This run uses the IHP SG13G2 PDK with a modified .lib file. The gates' delay, capacitance and power values were changed, so the results differ from those of the original IHP SG13G2. The other PDK files (.lef, .gds, wire RC) are unchanged.

<file path="config.mk">
export PLATFORM = ihp-sg13g2
export DESIGN_NAME = pc_sequencer
export DESIGN_NICKNAME = d
export VERILOG_FILES = /design/src/rtl/pc_sequencer.sv
export SDC_FILE = /design/constraint.sdc
export NUM_CORES = 1
export LEC_CHECK = 0
export ABC_CLOCK_PERIOD_IN_PS = 6050
export BUFFER_PORTS_ARGS = -buffer_cell sg13g2_buf_2
export CELL_PAD_IN_SITES_DETAIL_PLACEMENT = 1
export CELL_PAD_IN_SITES_GLOBAL_PLACEMENT = 2
export CORE_AREA = 30 30 279 220
export DETAILED_ROUTE_END_ITERATION = 6
export DIE_AREA = 0 0 309 250
export LIB_FILES = /design/modified/sg13g2_stdcell_typ_1p20V_25C.lib
export PLACE_DENSITY = 0.9
export SLEW_MARGIN = 10
export SYNTH_ARGS = -nofsm -noshare
export SYNTH_HDL_FRONTEND = slang
export SYNTH_SLANG_ARGS = --single-unit
</file>
<file path="constraint.sdc">
create_clock -name clk -period 6.05 [get_ports clk]
set_input_delay 1.21 -clock clk [delete_from_list [all_inputs] [get_ports clk]]
set_output_delay 1.21 -clock clk [all_outputs]
set_load 0.01 [all_outputs]
</file>
<file path="src/rtl/pc_sequencer.sv">
// ---------------------------------------------------------------------------
// pc_sequencer
//   Program-counter sequencer for a simple in-order core. Fetches one
//   instruction at a time (FETCH), holds it while it executes (EXEC), and
//   resolves branches, JAL and JALR into the next PC. When a byte-addressed
//   redirect target is not 4-byte aligned, it traps (TRAP) until reset.
//
// Parameters
//   PC_W      : program-counter width, 8..32
//   RESET_VEC : PC value loaded on reset
//   WORD_ADDR : 0 = byte addressing (step 4), 1 = word addressing (step 1)
//
// Ports
//   clk, rst_n            : clock (rising edge), async active-low reset
//   fetch_req/fetch_addr  : fetch request and address (= pc)
//   fetch_ack/fetch_instr : fetch completion and returned instruction
//   instr, instr_valid    : latched instruction, high while in EXEC
//   stall                 : holds EXEC
//   br_op, jalr           : branch/jump selection (jalr overrides br_op)
//   rs1_val, rs2_val, imm : compare operands, JALR base, offset
//   pc, link_addr         : current PC and pc + step
//   taken, misalign       : last EXEC redirected, sticky trap flag
// ---------------------------------------------------------------------------
module pc_sequencer #(
  parameter int              PC_W      = 32,
  parameter logic [PC_W-1:0] RESET_VEC = '0,
  parameter int              WORD_ADDR = 0
) (
  input  logic            clk,
  input  logic            rst_n,
  output logic            fetch_req,
  output logic [PC_W-1:0] fetch_addr,
  input  logic            fetch_ack,
  input  logic [31:0]     fetch_instr,
  output logic [31:0]     instr,
  output logic            instr_valid,
  input  logic            stall,
  input  logic [2:0]      br_op,
  input  logic            jalr,
  input  logic [31:0]     rs1_val,
  input  logic [31:0]     rs2_val,
  input  logic [31:0]     imm,
  output logic [PC_W-1:0] pc,
  output logic [PC_W-1:0] link_addr,
  output logic            taken,
  output logic            misalign
);

  localparam logic [PC_W-1:0] STEP = (WORD_ADDR != 0) ? PC_W'(1) : PC_W'(4);

  typedef enum logic [1:0] {
    S_FETCH = 2'd0,
    S_EXEC  = 2'd1,
    S_TRAP  = 2'd2
  } state_t;

  state_t          r_state;
  logic [PC_W-1:0] r_pc;
  logic [31:0]     r_instr;
  logic            r_taken;
  logic            r_misalign;

  state_t          w_state_next;
  logic [PC_W-1:0] w_pc_next;
  logic [31:0]     w_instr_next;
  logic            w_taken_next;
  logic            w_misalign_next;

  logic            w_cond;
  logic            w_redirect;
  logic [31:0]     w_jalr_sum;
  logic [PC_W-1:0] w_target;
  logic            w_bad_target;

  assign pc         = r_pc;
  assign fetch_addr = r_pc;
  assign link_addr  = r_pc + STEP;   // wraps naturally modulo 2^PC_W
  assign instr      = r_instr;
  assign taken      = r_taken;
  assign misalign   = r_misalign;

  // Branch condition decode
  always_comb begin
    w_cond = 1'b0;
    case (br_op)
      3'b001:  w_cond = (rs1_val == rs2_val);
      3'b010:  w_cond = (rs1_val != rs2_val);
      3'b011:  w_cond = ($signed(rs1_val) <  $signed(rs2_val));
      3'b100:  w_cond = ($signed(rs1_val) >= $signed(rs2_val));
      3'b101:  w_cond = (rs1_val <  rs2_val);
      3'b110:  w_cond = (rs1_val >= rs2_val);
      3'b111:  w_cond = 1'b1;
      default: w_cond = 1'b0;
    endcase
  end

  assign w_redirect = jalr | w_cond;
  assign w_jalr_sum = rs1_val + imm;

  // Redirect target; JALR is base-relative, everything else PC-relative.
  always_comb begin
    w_target = r_pc + imm[PC_W-1:0];
    if (jalr) begin
      w_target = w_jalr_sum[PC_W-1:0];
      if (WORD_ADDR == 0) w_target[0] = 1'b0;
    end
  end

  // Only byte-addressed redirects can land off a 4-byte boundary.
  assign w_bad_target = (WORD_ADDR == 0) && w_redirect && (w_target[1:0] != 2'b00);

  // Next-state and output logic
  always_comb begin
    w_state_next    = r_state;
    w_pc_next       = r_pc;
    w_instr_next    = r_instr;
    w_taken_next    = r_taken;
    w_misalign_next = r_misalign;
    fetch_req       = 1'b0;
    instr_valid     = 1'b0;
    case (r_state)
      S_FETCH: begin
        // Gated by rst_n so no request is visible while reset is held.
        fetch_req = rst_n;
        if (fetch_ack) begin
          w_instr_next = fetch_instr;
          w_state_next = S_EXEC;
        end
      end
      S_EXEC: begin
        instr_valid = 1'b1;
        // Stall wins over any redirect; the target is evaluated again
        // from the live operands on the cycle stall drops.
        if (!stall) begin
          if (w_bad_target) begin
            w_misalign_next = 1'b1;
            w_taken_next    = 1'b0;
            w_state_next    = S_TRAP;
          end else begin
            w_pc_next    = w_redirect ? w_target : link_addr;
            w_taken_next = w_redirect;
            w_state_next = S_FETCH;
          end
        end
      end
      S_TRAP: begin
        // Parked until reset; pc keeps the faulting instruction address.
      end
      default: begin
        w_state_next = S_FETCH;
      end
    endcase
  end

  // State register
  always_ff @(posedge clk or negedge rst_n) begin
    if (!rst_n) begin
      r_state    <= S_FETCH;
      r_pc       <= RESET_VEC;
      r_instr    <= '0;
      r_taken    <= 1'b0;
      r_misalign <= 1'b0;
    end else begin
      r_state    <= w_state_next;
      r_pc       <= w_pc_next;
      r_instr    <= w_instr_next;
      r_taken    <= w_taken_next;
      r_misalign <= w_misalign_next;
    end
  end

endmodule
</file>
<file path="ihp-sg13g2_excerpts/config.mk">
# Some lines of ihp-sg13g2/config.mk
# The design's config.mk overrides what is set with ?=.
export DONT_USE_CELLS += \
sg13g2_lgcp_1 \
sg13g2_sighold \
sg13g2_slgcp_1 \
sg13g2_dfrbp_2
export IO_PLACER_V ?= Metal2
export IO_PLACER_H ?= Metal3
export MIN_ROUTING_LAYER    ?= Metal2
export MAX_ROUTING_LAYER    ?= Metal5
</file>
<file path="ihp-sg13g2_excerpts/tech.lef">
# Some lines of ihp-sg13g2/lef/sg13g2_tech.lef
LAYER Metal2
  TYPE ROUTING ;
  DIRECTION VERTICAL ;
  PITCH 0.48 ;
  WIDTH 0.20 ;
END Metal2
LAYER Metal3
  TYPE ROUTING ;
  DIRECTION HORIZONTAL ;
  PITCH 0.42 ;
  WIDTH 0.20 ;
END Metal3
LAYER Metal4
  TYPE ROUTING ;
  DIRECTION VERTICAL ;
  PITCH 0.48 ;
  WIDTH 0.20 ;
END Metal4
LAYER Metal5
  TYPE ROUTING ;
  DIRECTION HORIZONTAL ;
  PITCH 0.42 ;
  WIDTH 0.20 ;
END Metal5
# Some lines of ihp-sg13g2/lef/sg13g2_stdcell.lef
SITE CoreSite
  CLASS CORE ;
  SIZE 0.48 BY 3.78 ;
END CoreSite
</file>
<file path="ihp-sg13g2_excerpts/setRC.tcl">
# Some lines of ihp-sg13g2/setRC.tcl
# Resistance in kohm and capacitance in pF, per um of wire. Final timing uses extracted values instead.
set_layer_rc -layer Metal2 -resistance 2.53519E-03 -capacitance 1.69121E-04
set_layer_rc -layer Metal3 -resistance 1.54329E-03 -capacitance 1.82832E-04
set_layer_rc -layer Metal4 -resistance 6.31424E-04 -capacitance 1.66454E-04
set_layer_rc -layer Metal5 -resistance 6.84051E-04 -capacitance 8.57431E-05
set_wire_rc -signal -resistance 2.07259E-03 -capacitance 1.73072E-04
set_wire_rc -clock -resistance 2.48603E-03 -capacitance 1.44812E-04
</file>
<file path="ihp-sg13g2_excerpts/modified/cells.lib">
/* modified .lib: these are not the original PDK's values */
/* An excerpt, not the whole library; the values are the modified ones that the flow read. It holds,
   for a selection of cell families, the type with the most total area after synthesis of run 1. It
   also covers part of the worst setup path after synthesis of run 1. Some of that path's arcs have
   their delay table, with only the index points near the path's slews and loads. Where several
   tables fit an arc's edges, the slowest sets its delay; tables that set no delay on this path are
   left out. The other tables are samples, cut to their first index points. Other cells, attributes
   and tables are omitted. */
/* /design/modified/sg13g2_stdcell_typ_1p20V_25C.lib (modified) */
library (sg13g2_stdcell_typ_1p20V_25C) {
  delay_model : table_lookup;
  capacitive_load_unit (1,pf);
  leakage_power_unit : "1pW";
  time_unit : "1ns";
  voltage_unit : "1V";
  input_threshold_pct_fall : 50;
  input_threshold_pct_rise : 50;
  nom_voltage : 1.2;
  output_threshold_pct_fall : 50;
  output_threshold_pct_rise : 50;
  slew_lower_threshold_pct_fall : 20;
  slew_lower_threshold_pct_rise : 20;
  slew_upper_threshold_pct_fall : 80;
  slew_upper_threshold_pct_rise : 80;
  power_lut_template (POWER_7x7ds1) {
    variable_1 : input_transition_time;
    variable_2 : total_output_net_capacitance;
  }
  lu_table_template (TIMING_DELAY_7x7ds1) {
    variable_1 : input_net_transition;
    variable_2 : total_output_net_capacitance;
  }
  power_lut_template (passive_POWER_7x1ds1) {
    variable_1 : input_transition_time;
  }
  cell (sg13g2_a21oi_1) {
    area : 9.072;
    cell_leakage_power : 228.954;
    pin (Y) {
      direction : "output";
      function : "!((A1*A2)+B1)";
      timing () {
        related_pin : "A1";
        timing_sense : negative_unate;
        timing_type : combinational;
        cell_rise (TIMING_DELAY_7x7ds1) {
          index_1 ("0.0186, 0.0966, 0.174");
          index_2 ("0.001, 0.0234, 0.039");
          values ( \
            "0.0487866, 0.185851, 0.279485", \
            "0.0755537, 0.219608, 0.313684", \
            "0.0902061, 0.24799, 0.343262" \
          );
        }
      }
    }
    pin (A1) {
      direction : "input";
      capacitance : 0.0037674;
    }
    pin (A2) {
      direction : "input";
      capacitance : 0.00381186;
    }
    pin (B1) {
      direction : "input";
      capacitance : 0.00359786;
    }
  }
  cell (sg13g2_and2_1) {
    area : 9.072;
    cell_leakage_power : 301.366;
    pin (X) {
      direction : "output";
      function : "(A*B)";
    }
    pin (A) {
      direction : "input";
      capacitance : 0.00264426;
    }
    pin (B) {
      direction : "input";
      capacitance : 0.00263756;
    }
  }
  cell (sg13g2_and2_2) {
    area : 10.8864;
    pin (X) {
      direction : "output";
      function : "(A*B)";
      timing () {
        related_pin : "B";
        timing_sense : positive_unate;
        timing_type : combinational;
        cell_rise (TIMING_DELAY_7x7ds1) {
          index_1 ("0.0966, 0.174, 0.3294");
          index_2 ("0.001, 0.0468");
          values ( \
            "0.183579, 0.303748", \
            "0.22125, 0.344105", \
            "0.277889, 0.406391" \
          );
        }
      }
    }
    pin (A) {
      direction : "input";
      capacitance : 0.00264019;
    }
    pin (B) {
      direction : "input";
      capacitance : 0.00265535;
    }
  }
  cell (sg13g2_buf_1) {
    area : 7.2576;
    cell_leakage_power : 202.983;
    pin (X) {
      direction : "output";
      function : "A";
    }
    pin (A) {
      direction : "input";
      capacitance : 0.00310084;
    }
  }
  cell (sg13g2_buf_8) {
    area : 23.5872;
    pin (X) {
      direction : "output";
      function : "A";
      timing () {
        related_pin : "A";
        timing_sense : positive_unate;
        timing_type : combinational;
        cell_rise (TIMING_DELAY_7x7ds1) {
          index_1 ("0.0186, 0.0966, 0.174");
          index_2 ("0.001, 0.1872, 0.312");
          values ( \
            "0.0782186, 0.180195, 0.241609", \
            "0.13115, 0.234773, 0.295978", \
            "0.165586, 0.271958, 0.333032" \
          );
        }
      }
    }
    pin (A) {
      direction : "input";
      capacitance : 0.0117351;
    }
  }
  cell (sg13g2_dfrbpq_1) {
    area : 48.9888;
    cell_leakage_power : 1087.4;
    pin (Q) {
      direction : "output";
      function : "IQ";
      timing () {
        related_pin : "CLK";
        timing_sense : non_unate;
        timing_type : rising_edge;
        cell_rise (TIMING_DELAY_7x7ds1) {
          index_1 ("0.0186, 0.0966");
          index_2 ("0.0234, 0.039");
          values ( \
            "0.321256, 0.384064", \
            "0.376568, 0.439544" \
          );
        }
      }
    }
    pin (CLK) {
      direction : "input";
      capacitance : 0.00279738;
      internal_power () {
        rise_power (passive_POWER_7x1ds1) {
          index_1 ("0.0186, 0.0966");
          values ( \
            "0.00950025, 0.00916803" \
          );
        }
      }
    }
    pin (D) {
      direction : "input";
      capacitance : 0.00143382;
    }
    pin (RESET_B) {
      direction : "input";
      capacitance : 0.00513753;
    }
    ff (IQ,IQN) {
      clear : "RESET_B'";
      clocked_on : "CLK";
      next_state : "D";
    }
  }
  cell (sg13g2_inv_1) {
    area : 5.4432;
    cell_leakage_power : 154.988;
    pin (Y) {
      direction : "output";
      function : "!(A)";
      timing () {
        related_pin : "A";
        timing_sense : negative_unate;
        timing_type : combinational;
        cell_rise (TIMING_DELAY_7x7ds1) {
          index_1 ("0.0186, 0.0966, 0.174");
          index_2 ("0.001, 0.0234");
          values ( \
            "0.0259115, 0.10697", \
            "0.0501901, 0.160498", \
            "0.0623187, 0.202898" \
          );
        }
      }
    }
    pin (A) {
      direction : "input";
      capacitance : 0.00432985;
    }
  }
  cell (sg13g2_mux2_1) {
    area : 18.144;
    cell_leakage_power : 298.07;
    pin (X) {
      direction : "output";
      function : "(!S*A0)+(S*A1)";
      timing () {
        related_pin : "A0";
        timing_sense : positive_unate;
        timing_type : combinational;
        cell_rise (TIMING_DELAY_7x7ds1) {
          index_1 ("0.0186, 0.0966, 0.174");
          index_2 ("0.001, 0.0234");
          values ( \
            "0.0948702, 0.179673", \
            "0.137516, 0.222718", \
            "0.166536, 0.252811" \
          );
        }
      }
    }
    pin (A0) {
      direction : "input";
      capacitance : 0.00347569;
    }
    pin (A1) {
      direction : "input";
      capacitance : 0.00360576;
    }
    pin (S) {
      direction : "input";
      capacitance : 0.00631289;
    }
  }
  cell (sg13g2_nand2_1) {
    area : 7.2576;
    cell_leakage_power : 111.306;
    pin (Y) {
      direction : "output";
      function : "!(A*B)";
    }
    pin (A) {
      direction : "input";
      capacitance : 0.00305909;
    }
    pin (B) {
      direction : "input";
      capacitance : 0.00315681;
    }
  }
  cell (sg13g2_nand4_1) {
    area : 10.8864;
    pin (Y) {
      direction : "output";
      function : "!(A*B*C*D)";
      timing () {
        related_pin : "C";
        timing_sense : negative_unate;
        timing_type : combinational;
        cell_fall (TIMING_DELAY_7x7ds1) {
          index_1 ("0.0186, 0.0966");
          index_2 ("0.001, 0.0234");
          values ( \
            "0.143333, 0.465376", \
            "0.18976, 0.519655" \
          );
        }
      }
    }
    pin (A) {
      direction : "input";
      capacitance : 0.00304329;
    }
    pin (B) {
      direction : "input";
      capacitance : 0.00319096;
    }
    pin (C) {
      direction : "input";
      capacitance : 0.00321081;
    }
    pin (D) {
      direction : "input";
      capacitance : 0.0031793;
    }
  }
  cell (sg13g2_nor2_1) {
    area : 7.2576;
    cell_leakage_power : 130.19;
    pin (Y) {
      direction : "output";
      function : "!(A+B)";
    }
    pin (A) {
      direction : "input";
      capacitance : 0.00437858;
    }
    pin (B) {
      direction : "input";
      capacitance : 0.00420345;
    }
  }
  cell (sg13g2_nor2_2) {
    area : 10.8864;
    pin (Y) {
      direction : "output";
      function : "!(A+B)";
      timing () {
        related_pin : "B";
        timing_sense : negative_unate;
        timing_type : combinational;
        cell_rise (TIMING_DELAY_7x7ds1) {
          index_1 ("0.0186, 0.0966, 0.174, 0.3294, 0.6408, 1.263");
          index_2 ("0.001, 0.0234, 0.039");
          values ( \
            "0.0326139, 0.104283, 0.152224", \
            "0.0541641, 0.139904, 0.188921", \
            "0.0652533, 0.169694, 0.223046", \
            "0.080632, 0.215247, 0.280021", \
            "0.100823, 0.279846, 0.36427", \
            "0.127408, 0.363793, 0.47726" \
          );
        }
      }
    }
    pin (A) {
      direction : "input";
      capacitance : 0.00835678;
    }
    pin (B) {
      direction : "input";
      capacitance : 0.00807022;
    }
  }
  cell (sg13g2_o21ai_1) {
    area : 9.072;
    cell_leakage_power : 170.964;
    pin (Y) {
      direction : "output";
      function : "!((A1+A2)*B1)";
      timing () {
        related_pin : "A1";
        timing_sense : negative_unate;
        timing_type : combinational;
        cell_rise (TIMING_DELAY_7x7ds1) {
          index_1 ("0.0186, 0.0966, 0.174");
          index_2 ("0.001, 0.0234");
          values ( \
            "0.0741941, 0.248226", \
            "0.105837, 0.284196", \
            "0.126411, 0.314979" \
          );
        }
      }
      internal_power () {
        related_pin : "B1";
        rise_power (POWER_7x7ds1) {
          index_1 ("0.0186, 0.0966");
          index_2 ("0.001, 0.0234");
          values ( \
            "0.00177792, 0.00231708", \
            "0.00161691, 0.00206929" \
          );
        }
      }
    }
    pin (A1) {
      direction : "input";
      capacitance : 0.00394471;
    }
    pin (A2) {
      direction : "input";
      capacitance : 0.0039085;
    }
    pin (B1) {
      direction : "input";
      capacitance : 0.00375527;
    }
  }
  cell (sg13g2_or2_1) {
    area : 9.072;
    cell_leakage_power : 148.215;
    pin (X) {
      direction : "output";
      function : "(A+B)";
    }
    pin (A) {
      direction : "input";
      capacitance : 0.003555;
    }
    pin (B) {
      direction : "input";
      capacitance : 0.00330785;
    }
  }
  cell (sg13g2_or2_2) {
    area : 10.8864;
    pin (X) {
      direction : "output";
      function : "(A+B)";
      timing () {
        related_pin : "B";
        timing_sense : positive_unate;
        timing_type : combinational;
        cell_fall (TIMING_DELAY_7x7ds1) {
          index_1 ("0.0186, 0.0966");
          index_2 ("0.001, 0.0468");
          values ( \
            "0.118796, 0.200494", \
            "0.154501, 0.236454" \
          );
        }
      }
    }
    pin (A) {
      direction : "input";
      capacitance : 0.00353677;
    }
    pin (B) {
      direction : "input";
      capacitance : 0.00328843;
    }
  }
  cell (sg13g2_xnor2_1) {
    area : 14.5152;
    cell_leakage_power : 296.046;
    pin (Y) {
      direction : "output";
      function : "!(A^B)";
      timing () {
        related_pin : "B";
        timing_sense : positive_unate;
        timing_type : combinational;
        when : "A";
        cell_fall (TIMING_DELAY_7x7ds1) {
          index_1 ("0.0186, 0.0966");
          index_2 ("0.001, 0.0234");
          values ( \
            "0.0726593, 0.164822", \
            "0.104998, 0.199597" \
          );
        }
      }
      internal_power () {
        related_pin : "B";
        rise_power (POWER_7x7ds1) {
          index_1 ("0.0186, 0.0966, 0.174");
          index_2 ("0.001, 0.0234");
          values ( \
            "0.00660237, 0.00657493", \
            "0.0063225, 0.00645335", \
            "0.00632713, 0.00646492" \
          );
        }
      }
    }
    pin (A) {
      direction : "input";
      capacitance : 0.00792672;
    }
    pin (B) {
      direction : "input";
      capacitance : 0.00717452;
    }
  }
}
</file>
The following results are with the modified .lib, not the original.
==> Yosys cells after proc, flatten, opt, wreduce, memory -nomap -nowiden <==
Index checks and enable logic that the tools add are counted.
{ "op_classes": {"add_sub_neg": 3, "n_lt_le_gt_ge": 4, "n_eq_ne": 13, "mux": 10, "n_bitwise": 4, "reduce_logical": 8} }
{ "op_table": {"columns": ["op", "n"], "rows": [
  ["adder 32 bit", 2],
  [">= comparator 32 bit", 2],
  ["< comparator 32 bit", 2],
  ["two-way mux 32 bit", 2],
  ["adder 32 x 3 -> 32 bit, second input constant", 1],
  ["equality test 32 bit", 1],
  ["inequality test 32 bit", 1],
  ["equality test 3 bit, second input constant", 4],
  ["AND reduction 3 bit", 3],
  ["case mux 1 bit (7 select lines)", 1],
  ["equality test 3 x 2 -> 1 bit, second input constant", 2],
  ["two-way mux 2 bit", 3],
  ["case mux 2 bit (3 select lines)", 1],
  ["inequality test 2 bit, second input constant", 2],
  ["AND reduction 2 bit", 2],
  ["equality test 3 x 1 -> 1 bit, second input constant", 1],
  ["two-way mux 1 bit", 3],
  ["NOT 1 bit", 3],
  ["equality test 2 x 1 -> 1 bit, second input constant", 1],
  ["equality test 2 bit, second input constant", 1],
  ["zero test 2 bit", 1],
  ["nonzero test 2 bit", 1],
  ["logical AND 1 bit", 1],
  ["OR 1 bit", 1]
]} }
{ "word_totals": {"register_bits": 68, "in_bits": 136, "wordCells": 47} }

==> Logic depth before layout (Yosys ltp) <==
Gate-level depths: netlist of run 1.
{ "depth": {"word_depth": 7, "depth_mapped": 19, "depth_no_buf": 15} }

==> Least setup slack after synthesis of run 1 <==
Ideal clock, no wire load.
{ "synth_timing": {"path_type": "register to output", "start": "register r_pc[6], in the netlist fetch_addr[6]", "end": "output link_addr[31]", "arrival_ns": 3.652, "required_ns": 4.840, "path_slack_ns": 1.188, "path_stages_with_launch": 18, "cell_sequence": "dfrbpq_1 buf_16 nand4_1 nor2_2 nand2_2 nor3_2 and2_2 buf_8 nand4_1 buf_4 or2_2 nor2_2 nand2_2 nor2_2 nand3_1 buf_4 or2_2 xnor2_1"} }
{ "synth_between": {"elab_chain_cells": 1} }
{ "synth_lines": {"columns": ["item", "line", "source"], "rows": [
  ["start: declaration", "58", "logic [PC_W-1:0] r_pc;"],
  ["start signal: assignment", "165", "r_pc <= w_pc_next;"],
  ["adder 32 x 3 -> 32 bit", "77", "assign link_addr = r_pc + STEP;"],
  ["end: declaration", "44", "output logic [PC_W-1:0] link_addr,"]
]} }
No other way between the ends.

==> Worst setup path in the final report of run 1 <==
{ "layout_timing": {"start": "register r_pc[5], in the netlist fetch_addr[5]", "end": "output link_addr[31]"} }
Same word-level chain as after synthesis.

==> Use of the excerpt's cells after synthesis of run 1 <==
{ "synth_cells_by_type": {"columns": ["cell", "n", "total_area_um2"], "rows": [
  ["dfrbpq_1", 68, 3331.2],
  ["xnor2_1", 105, 1524.1],
  ["o21ai_1", 132, 1197.5],
  ["buf_1", 107, 776.6],
  ["a21oi_1", 85, 771.1],
  ["mux2_1", 41, 743.9],
  ["nand2_1", 102, 740.3],
  ["nor2_1", 101, 733.0],
  ["inv_1", 72, 391.9],
  ["buf_8", 16, 377.4],
  ["and2_1", 30, 272.2],
  ["nand4_1", 14, 152.4],
  ["or2_1", 14, 127.0],
  ["nor2_2", 3, 32.7],
  ["or2_2", 2, 21.8],
  ["and2_2", 1, 10.9],
  ["other types (20)", 337, 3924.7],
  ["total", 1230, 15128.7]
]} }

==> Worst setup path after synthesis of run 1, arc by arc <==
Ideal clock, no wire load.
{ "synth_path_start": {"path_type": "register to output", "launch_clock_arrival_ns": 0.0000} }
{ "synth_arcs": {"columns": ["cell", "pins", "edges", "in_slew_ns", "output_load_pF", "cell_delay_ns"], "rows": [
  ["dfrbpq_1", "CLK->Q", "rise->rise", 0.0000, 0.0369, 0.3624],
  ["buf_16", "A->X", "rise->rise", 0.2279, 0.0293, 0.1908],
  ["nand4_1", "C->Y", "rise->fall", 0.0438, 0.0160, 0.3755],
  ["nor2_2", "B->Y", "fall->rise", 0.3767, 0.0210, 0.2096],
  ["nand2_2", "B->Y", "rise->fall", 0.1773, 0.0125, 0.1885],
  ["nor3_2", "A->Y", "fall->rise", 0.1514, 0.0174, 0.1901],
  ["and2_2", "B->X", "rise->rise", 0.1988, 0.0119, 0.2598],
  ["buf_8", "A->X", "rise->rise", 0.0719, 0.0269, 0.1287],
  ["nand4_1", "C->Y", "rise->fall", 0.0409, 0.0049, 0.2125],
  ["buf_4", "A->X", "fall->fall", 0.1732, 0.0182, 0.1914],
  ["or2_2", "B->X", "fall->fall", 0.0488, 0.0184, 0.1637],
  ["nor2_2", "B->Y", "fall->rise", 0.0584, 0.0240, 0.1245],
  ["nand2_2", "B->Y", "rise->fall", 0.1302, 0.0232, 0.2201],
  ["nor2_2", "B->Y", "fall->rise", 0.2059, 0.0214, 0.1689],
  ["nand3_1", "C->Y", "rise->fall", 0.1425, 0.0049, 0.2139],
  ["buf_4", "A->X", "fall->fall", 0.1356, 0.0185, 0.1747],
  ["or2_2", "B->X", "fall->fall", 0.0467, 0.0134, 0.1538],
  ["xnor2_1", "B->Y", "fall->fall", 0.0507, 0.0100, 0.1234]
]} }
{ "synth_path_end": {"arrival_ns": 3.6523, "required_ns": 4.8400, "path_slack_ns": 1.1877} }

The following results are with the modified .lib, not the original.
==> impl_metrics.tcl, run 1 <==
set metrics [dict create \
    status "complete, but fails checks" \
    failed_checks "fanout limit" \
    synthTopCellsByArea "dfrbpq_1, xnor2_1, o21ai_1, buf_1, a21oi_1" \
    grt_pass1_vias 9559 \
    ys_ff_latch 68 \
    finalHoldViolCount 0 \
    cp_data_required_time_ns 4.84 \
    finalSetupViolations 0 \
    final_util_pct 37.53 \
    synth_cells 1230 \
    ant_nets 0 \
    fin_nets 1612 \
    start_util_pct 32.20 \
    place_area_sq_mm 0.01679 \
    wl_metal4_microns 661 \
    firstDrtPassIters 4 \
    clk_latency_ns 0.51 \
    clk_path_buf_depth 2 \
    stdcell_count 1486 \
    die-width_microns 309 \
    wl_metal2_mm 25.02 \
    setup_tns_ns 0 \
    dpl.hpwl_mm 42.65 \
    clock-sinks 68 \
    numPlacedInstances 1455 \
    critPathMostFrequentCell "nor2_2" \
    io_pins 268 \
    drt_iter0_markers 368 \
    die_h_microns 250 \
    cp-start-kind "register" \
    drive_gt1_share_pct 20.05 \
    vias 9128 \
    hold_path_class "reg -> reg" \
    fanout_violations 1 \
    grt_max_degree 17 \
    pre_cts_ws_ns 0.2480 \
    worst_slew_margin_rel_pct 66.40 \
    n_antenna_cell 0 \
    synth_top_area_cell "dfrbpq_1" \
    maxCapViolCount 0 \
    grt_first_pass_wirelength_mm 70.90 \
    grt-ovfl-total 0 \
    crit_fanout 6 \
    worstPathCellList "nand4_1 > nor2_2 > nand2_2 > nor3_2 > and2_2 > nand4_1 > or2_2 > nor2_2 > nand2_2 > nor2_2 > nand3_1 > or2_2 > xnor2_1 > buf_2" \
    cts-root-buf "buf_8" \
    clock_skew_ns 0.01322 \
    setup_slack_ns 0.3455 \
    via_per_inst 6.143 \
    fmax_ghz 0.1753 \
    avgSynthCellArea_sq_um 12.30 \
    whs_ns 0.4352 \
    cp-end-kind "output port" \
    crit_slowest_cell "nand4_1" \
    tightest_slew_ns 0.8424 \
    synthTopCellsByCount "o21ai_1, buf_1, xnor2_1" \
    critPathCapture "link_addr[31]" \
    wl_per_cell_microns 33.29 \
    remaining_drc_errors 0 \
    cp.arrival_ns 4.49 \
    r2r_cells 16 \
    syn2layout_area_growth_pct 16.56 \
    placementRows 50 \
    syn_nets 1366 \
    reg2reg_slack_ns 1.36 \
    syn-cell-area_sq_mm 0.01513 \
    p_leak_nw 2434 \
    synth_top_area_share_pct 22.02 \
    gp_congestion 0.6186 \
    ys_seq_area_share_pct 22.02 \
    coreArea_sq_mm 0.04699 \
    finalInstanceArea_sq_mm 0.01764 \
    fin_crit_ns 5.705 \
    ir_drop_uv 834.7 \
    n_tap_cell 0 \
    r2r-start "fetch_addr[2]" \
    crit_path_start "fetch_addr[5]" \
    antenna_found_initial 0 \
    wl_metal3_mm 23.78 \
    synthDistinctLibCells 36 \
    grt_use_total_pct 8.072 \
    critical_path.max_stage_delay_ns 0.50 \
    worstSetupPathType "reg -> out" \
    drt_wl_total_mm 49.47 \
    slew_viol_final 0 \
    ys_warn_count 1 \
    dieArea_sq_mm 0.07725 \
    h-tree-depth 4 \
    yosysMostFrequentCell "o21ai_1" \
    r2r-end "fetch_addr[28]" \
    min_period_over_period_pct 94.29 \
    path_clk_slew_ns 0.05 \
    synth_ff_type "dfrbpq_1" \
    cts_made_buffers 17 \
    cts_tree "built" \
    io_buffers 267 \
    powerDensity_mw_per_mm2 77.29 \
    power.total_mw 1.363 \
]
## critical path, delay by kind of cell, from the launching register on
| kind | cells | cell delay, ns |
|---|---|---|
| xor+xnor | 1 | 0.10 |
| simple gates | 12 | 3.40 |
| buf+inv | 1 | 0.15 |
| flops | 1 | 0.34 |
## worst min path at each step
stage / endpoint / cells after the start / startpoint / slack, ns
after floorplan: r_state[1] / 1 / r_state[0] / 0.40
after global placement: taken / 1 / taken / 0.41
after detailed placement: taken / 1 / taken / 0.42
after CTS: taken / 1 / taken / 0.44
after global routing: taken / 1 / taken / 0.45
final: taken / 1 / taken / 0.44
## what timing repair did
action                     4_1_cts  5_1_grt
setup buffers                    0        2
hold endpoints to repair         0        0
hold buffers                     0        0
setup endpoints to repair        0        2
gates resized for setup          0        0
## registers in the layout (all words and copies together) (netlist names)
signal	count
fetch_addr	32
instr	32
r_state	2
misalign	1
taken	1
## final cells by class
class | count | area, sq um
Timing Repair Buffer | 361 | 3106
Sequential cell | 68 | 3331
Clock buffer | 29 | 836.4
Fill cell | 3605 | 29360
Inverter | 73 | 399.2
Multi-Input combinational cell | 955 | 9963
## routing by layer
metal / vias to the layer above / share of wire [%] / global-route usage [%]
Metal3: 106 / 48 / 14.00
Metal1: 4707 / - / -
Metal4: 0 / 1.3 / 0
Metal5: - / 0 / 0
Metal2: 4315 / 51 / 18.73
## cell families (layout without fill, tap and decap cells)
family	count (synthesis)	count (layout)	synth area share (%)
compound gates	319	319	21.40
xor+xnor	146	146	14.01
buf+inv	207	463	12.14
flops	68	68	22.02
mux	42	42	5.049
simple gates	448	448	25.39
## report_power, final
part           internal [mW]  switching [mW]
Clock                  0.362           0.196
Combinational          0.108           0.186
Sequential             0.508     0.000000152
Total                  0.978           0.383
## layout by cell type (no fill, tap or decap), types with 44 or more instances in the layout
cell type and n:
a21oi_1 85, buf_1 105, buf_2 268, dfrbpq_1 68, inv_1 72, nand2_1 102
nor2_1 101, nor3_1 44, o21ai_1 132, xnor2_1 105
Note: power is estimated with default switching activity, not from simulation.
==> run 2, diff against run 1 <==
--- a/config.mk
+++ b/config.mk
@@ -16,2 +16,3 @@
 export PLACE_DENSITY = 0.9
+export SKIP_CTS_REPAIR_TIMING = 1
 export SLEW_MARGIN = 10
==> constraint.sdc (replaced) <==
create_clock -name clk -period 6.05 [get_ports clk]
set_input_delay 0.605 -clock clk [delete_from_list [all_inputs] [get_ports clk]]
set_output_delay 0.605 -clock clk [all_outputs]
set_load 0.01 [all_outputs]
The following results are with the modified .lib, not the original.
==> impl_metrics.tcl, run 2 (synthesized netlist as in run 1, its figures left out) <==
set metrics [dict create \
    gp_congestion 0.6146 \
    grt_use_total_pct 8.134 \
    ir_drop_uv 6416 \
    die-width_microns 309 \
    path_clk_slew_ns 0.05 \
    n_tap_cell 0 \
    grt.metal2_usage_pct 18.59 \
    dieArea_sq_mm 0.07725 \
    clk_latency_ns 0.51 \
    min_period_over_period_pct 91.51 \
    hold_path_class "in -> reg" \
    slew_viol_final 0 \
    cp.arrival_ns 4.93 \
    start_util_pct 32.20 \
    min_from "fetch_instr[0]" \
    worstSetupPathType "reg -> out" \
    worstPathCellList "inv_1 > nor3_1 > nand4_1 > nor3_2 > and2_2 > nand4_1 > buf_1 > or2_2 > nor2_2 > nand2_2 > nor2_2 > nand3_1 > or2_2 > xnor2_1 > buf_2" \
    drt_iter0_markers 411 \
    finalHoldViolCount 0 \
    firstDrtPassIters 6 \
    critPathTopFamily "simple AND/OR/NAND/NOR gates" \
    drive_gt1_share_pct 20.08 \
    maxCapViolCount 0 \
    grt-ovfl-total 0 \
    cp.buffers_inverters 3 \
    crit_path_start "fetch_addr[11]" \
    clock_skew_ns 0.01025 \
    finalSetupViolations 0 \
    critical_path.max_stage_delay_ns 0.54 \
    mostFrequentLayoutCells "buf_2, o21ai_1, xnor2_1" \
    setup_tns_ns 0 \
    n_antenna_cell 0 \
    top_usage_layer "Metal2" \
    wl_metal4_microns 755 \
    remaining_drc_errors 0 \
    io_pins 268 \
    clock-sinks 68 \
    fmax_ghz 0.1806 \
    grt_util_metal3_pct 14.33 \
    worst_slew_margin_rel_pct 68.46 \
    mostFrequentLayoutCell "buf_2" \
    drt_wl_total_mm 49.18 \
    crit_fanout 8 \
    r2r-start "fetch_addr[11]" \
    tightest_slew_ns 0.7908 \
    clk_path_buf_depth 2 \
    syn2layout_area_growth_pct 16.21 \
    cts_tree "built" \
    cp_data_required_time_ns 5.44 \
    power.total_mw 1.367 \
    via_per_inst 6.064 \
    status "complete, but fails checks" \
    cp.depth 15 \
    cts-root-buf "buf_8" \
    die_h_microns 250 \
    p_leak_nw 2444 \
    grt_max_degree 17 \
    cp-end-kind "output port" \
    grt_first_pass_wirelength_mm 71.90 \
    vias 8968 \
    failed_checks "fanout limit" \
    fin_crit_ns 5.536 \
    io_buffers 267 \
    metal4_usage_pct 0 \
    hold_path_depth 2 \
    placementRows 50 \
    wl_metal3_mm 24.06 \
    wl_metal2_mm 24.36 \
    antenna_found_initial 0 \
    cp-start-kind "register" \
    wl_per_cell_microns 33.25 \
    r2r_cells 16 \
    fin_nets 1605 \
    cts_made_buffers 17 \
    crit_slowest_cell "nand4_1" \
    coreArea_sq_mm 0.04699 \
    grt_pass1_vias 9662 \
    dpl.hpwl_mm 42.59 \
    whs_ns 0.3533 \
    h-tree-depth 4 \
    powerDensity_mw_per_mm2 77.76 \
    fanout_violations 1 \
    rsz0062_at_grt "no" \
    ant_nets 0 \
]
[run 2: final timing paths]
check                                 end  slack (ns)
setup / recovery            link_addr[31]        0.51
hold / removal                   instr[0]        0.35
setup reg to reg           fetch_addr[31]        1.26
hold reg to reg                r_state[1]        0.44
max in group asynchronous   fetch_addr[9]        3.93
min in group asynchronous       instr[10]        0.48
[run 2: area by class of cell]
cell class,instances,area (sq um)
clock buffers,29,836.4
multi-input cells,955,9963
flip-flops and latches,68,3331
inverters,73,399.2
repair buffers,354,3054
fillers,3602,29410
[run 2: layer usage]
metal / part of all wire (%) / up-vias
Metal4: 1.5 / 0
Metal2: 50 / 4222
Metal1: - / 4671
Metal3: 49 / 75
Metal5: 0 / -
[run 2: report_power, final]
| group | internal, mW | total (mW) | switching [mW] |
|---|---|---|---|
| Sequential | 0.508 | 0.508 | 0.000000148 |
| Clock | 0.362 | 0.564 | 0.200 |
| Combinational | 0.108 | 0.295 | 0.186 |
[run 2: metrics by stage]
step	setup WS, ns	cells	cell area [sq um]	utilization [%]
floorplan	1.793	1230	15130	-
global placement	0.6765	1450	16750	35.64
detailed placement	0.5223	1450	16750	35.64
CTS	0.5704	1479	17580	37.42
global route	0.1879	1479	17580	37.42
finish	0.5138	1479	17580	37.42
==> run 3, diff against run 2 <==
- ABC_CLOCK_PERIOD_IN_PS: 6050 -> 6500
- CORE_AREA: 30 30 279 220 -> 30 30 272 215
- DIE_AREA: 0 0 309 250 -> 0 0 302 245
- PLACE_DENSITY: 0.9 -> 0.94
- clock period: 6.05 -> 6.5 ns (I/O delays scaled with it)
The following results are with the modified .lib, not the original.
==> impl_metrics.tcl, run 3 (synthesized netlist as in run 1, its figures left out) <==
set metrics [dict create \
    critPathTopFamily "simple AND/OR/NAND/NOR gates" \
    wl_per_cell_microns 33.82 \
    grt_first_pass_wirelength_mm 72.81 \
    n_tap_cell 0 \
    slew_viol_final 0 \
    multi_input_area_sq_mm 0.009963 \
    cts-root-buf "buf_8" \
    ant_nets 0 \
    vias 9110 \
    mostFrequentLayoutCell "buf_2" \
    cts_made_buffers 17 \
    via_per_inst 6.164 \
    hold_path_class "in -> reg" \
    cts_tree "built" \
    critical_path.max_stage_delay_ns 0.56 \
    crit_fanout 8 \
    clock_skew_ns 0.01323 \
    power.total_mw 1.272 \
    crit_slowest_cell "nand4_1" \
    grt_use_total_pct 8.559 \
    ir_drop_uv 2071 \
    failed_checks "fanout limit" \
    remaining_drc_errors 0 \
    fin_crit_ns 5.802 \
    maxCapViolCount 0 \
    cp-end-kind "output port" \
    cp-start-kind "register" \
    antenna_found_initial 0 \
    drive_gt1_share_pct 20.09 \
    tightest_slew_ns 0.7716 \
    clock-sinks 68 \
    fmax_ghz 0.1723 \
    dieArea_sq_mm 0.07399 \
    placementRows 48 \
    powerDensity_mw_per_mm2 72.35 \
    min_period_over_period_pct 89.27 \
    drt_iter0_markers 452 \
    clk_latency_ns 0.51 \
    grt-ovfl-total 0 \
    nFillCells 3381 \
    die_h_microns 245 \
    firstDrtPassIters 5 \
    grt_pass1_vias 9572 \
    cp.arrival_ns 5.15 \
    die-width_microns 302 \
    dpl.hpwl_mm 42.86 \
    start_util_pct 34.54 \
    n_antenna_cell 0 \
    regArea_sq_mm 0.003331 \
    path_clk_slew_ns 0.05 \
    fin_nets 1604 \
    finalHoldViolCount 0 \
    gp_congestion 0.6175 \
    io_pins 268 \
    syn2layout_area_growth_pct 16.17 \
    fanout_violations 1 \
    finalSetupViolations 0 \
    cp_data_required_time_ns 5.85 \
    io_buffers 267 \
    setup_tns_ns 0 \
    worstPathCellList "inv_1 > nor3_1 > nand4_1 > nor3_2 > and2_2 > nand4_1 > or2_2 > nor2_2 > nand2_2 > nor2_2 > nand3_1 > or2_2 > xnor2_1 > buf_2" \
    rsz0062_at_grt "no" \
    status "complete, but fails checks" \
    grt_max_degree 17 \
    clk_path_buf_depth 2 \
    worstSetupPathType "reg -> out" \
    worst_slew_margin_rel_pct 69.23 \
    drt_wl_total_mm 49.98 \
    mostFrequentLayoutCells "buf_2, o21ai_1, xnor2_1" \
    coreArea_sq_mm 0.04381 \
    p_leak_nw 2170 \
    cp.buffers_inverters 2 \
    h-tree-depth 4 \
]
[run 3: cell types whose count changed in the layout (fill, tap and decap cells not counted), sizes merged]
cell  delta
buf      -1
[run 3: path summary, 6_finish.rpt]
| path | startpoint | to | slack, ns | depth (start not counted) |
|---|---|---|---|---|
| worst max-delay path | fetch_addr[11] | link_addr[31] | 0.70 | 14 |
| worst min-delay path | fetch_instr[1] | instr[1] | 0.40 | 2 |
| worst max register to register | fetch_addr[11] | fetch_addr[31] | 1.50 | 15 |
| worst min register to register | r_state[0] | r_state[1] | 0.45 | 1 |
| max in group asynchronous | rst_n | fetch_addr[19] | 4.32 | 5 |
| min in group asynchronous | rst_n | instr[31] | 0.50 | 1 |
[run 3: final cells by class]
class,instances,share of cell area (%)
Clock buffer,29,4.759
Inverter,73,2.271
Multi-Input combinational cell,955,56.68
Sequential cell,68,18.95
Timing Repair Buffer,353,17.33
[run 3: where the power goes]
group | internal, mW | switching, mW
Sequential | 0.473 | 0.000000139
Combinational | 0.101 | 0.176
Clock | 0.337 | 0.183
Total | 0.910 | 0.359
[run 3: layer usage]
metal / GRT usage (%) / routed length (microns) / share of wire [%]
Metal2: 20.11 / 25440 / 51
Metal3: 14.55 / 23530 / 47
Metal5: 0 / 0 / 0
Metal4: 0.05136 / 1013 / 2.0
[run 3: stage by stage]
step / hold slack (ns) / instance area, sq um / setup WS (ns) / util [%] / instances
2_1_floorplan: 0.3966 / 15130 / 2.198 / - / 1230
3_3_place_gp: 0.4136 / 16740 / 1.488 / 38.21 / 1449
3_5_place_dp: 0.4243 / 16740 / 1.268 / 38.21 / 1449
4_1_cts: 0.3771 / 17580 / 0.7158 / 40.12 / 1478
5_1_grt: 0.3536 / 17580 / 0.3365 / 40.12 / 1478
6_report: 0.3995 / 17580 / 0.6976 / 40.12 / 1478
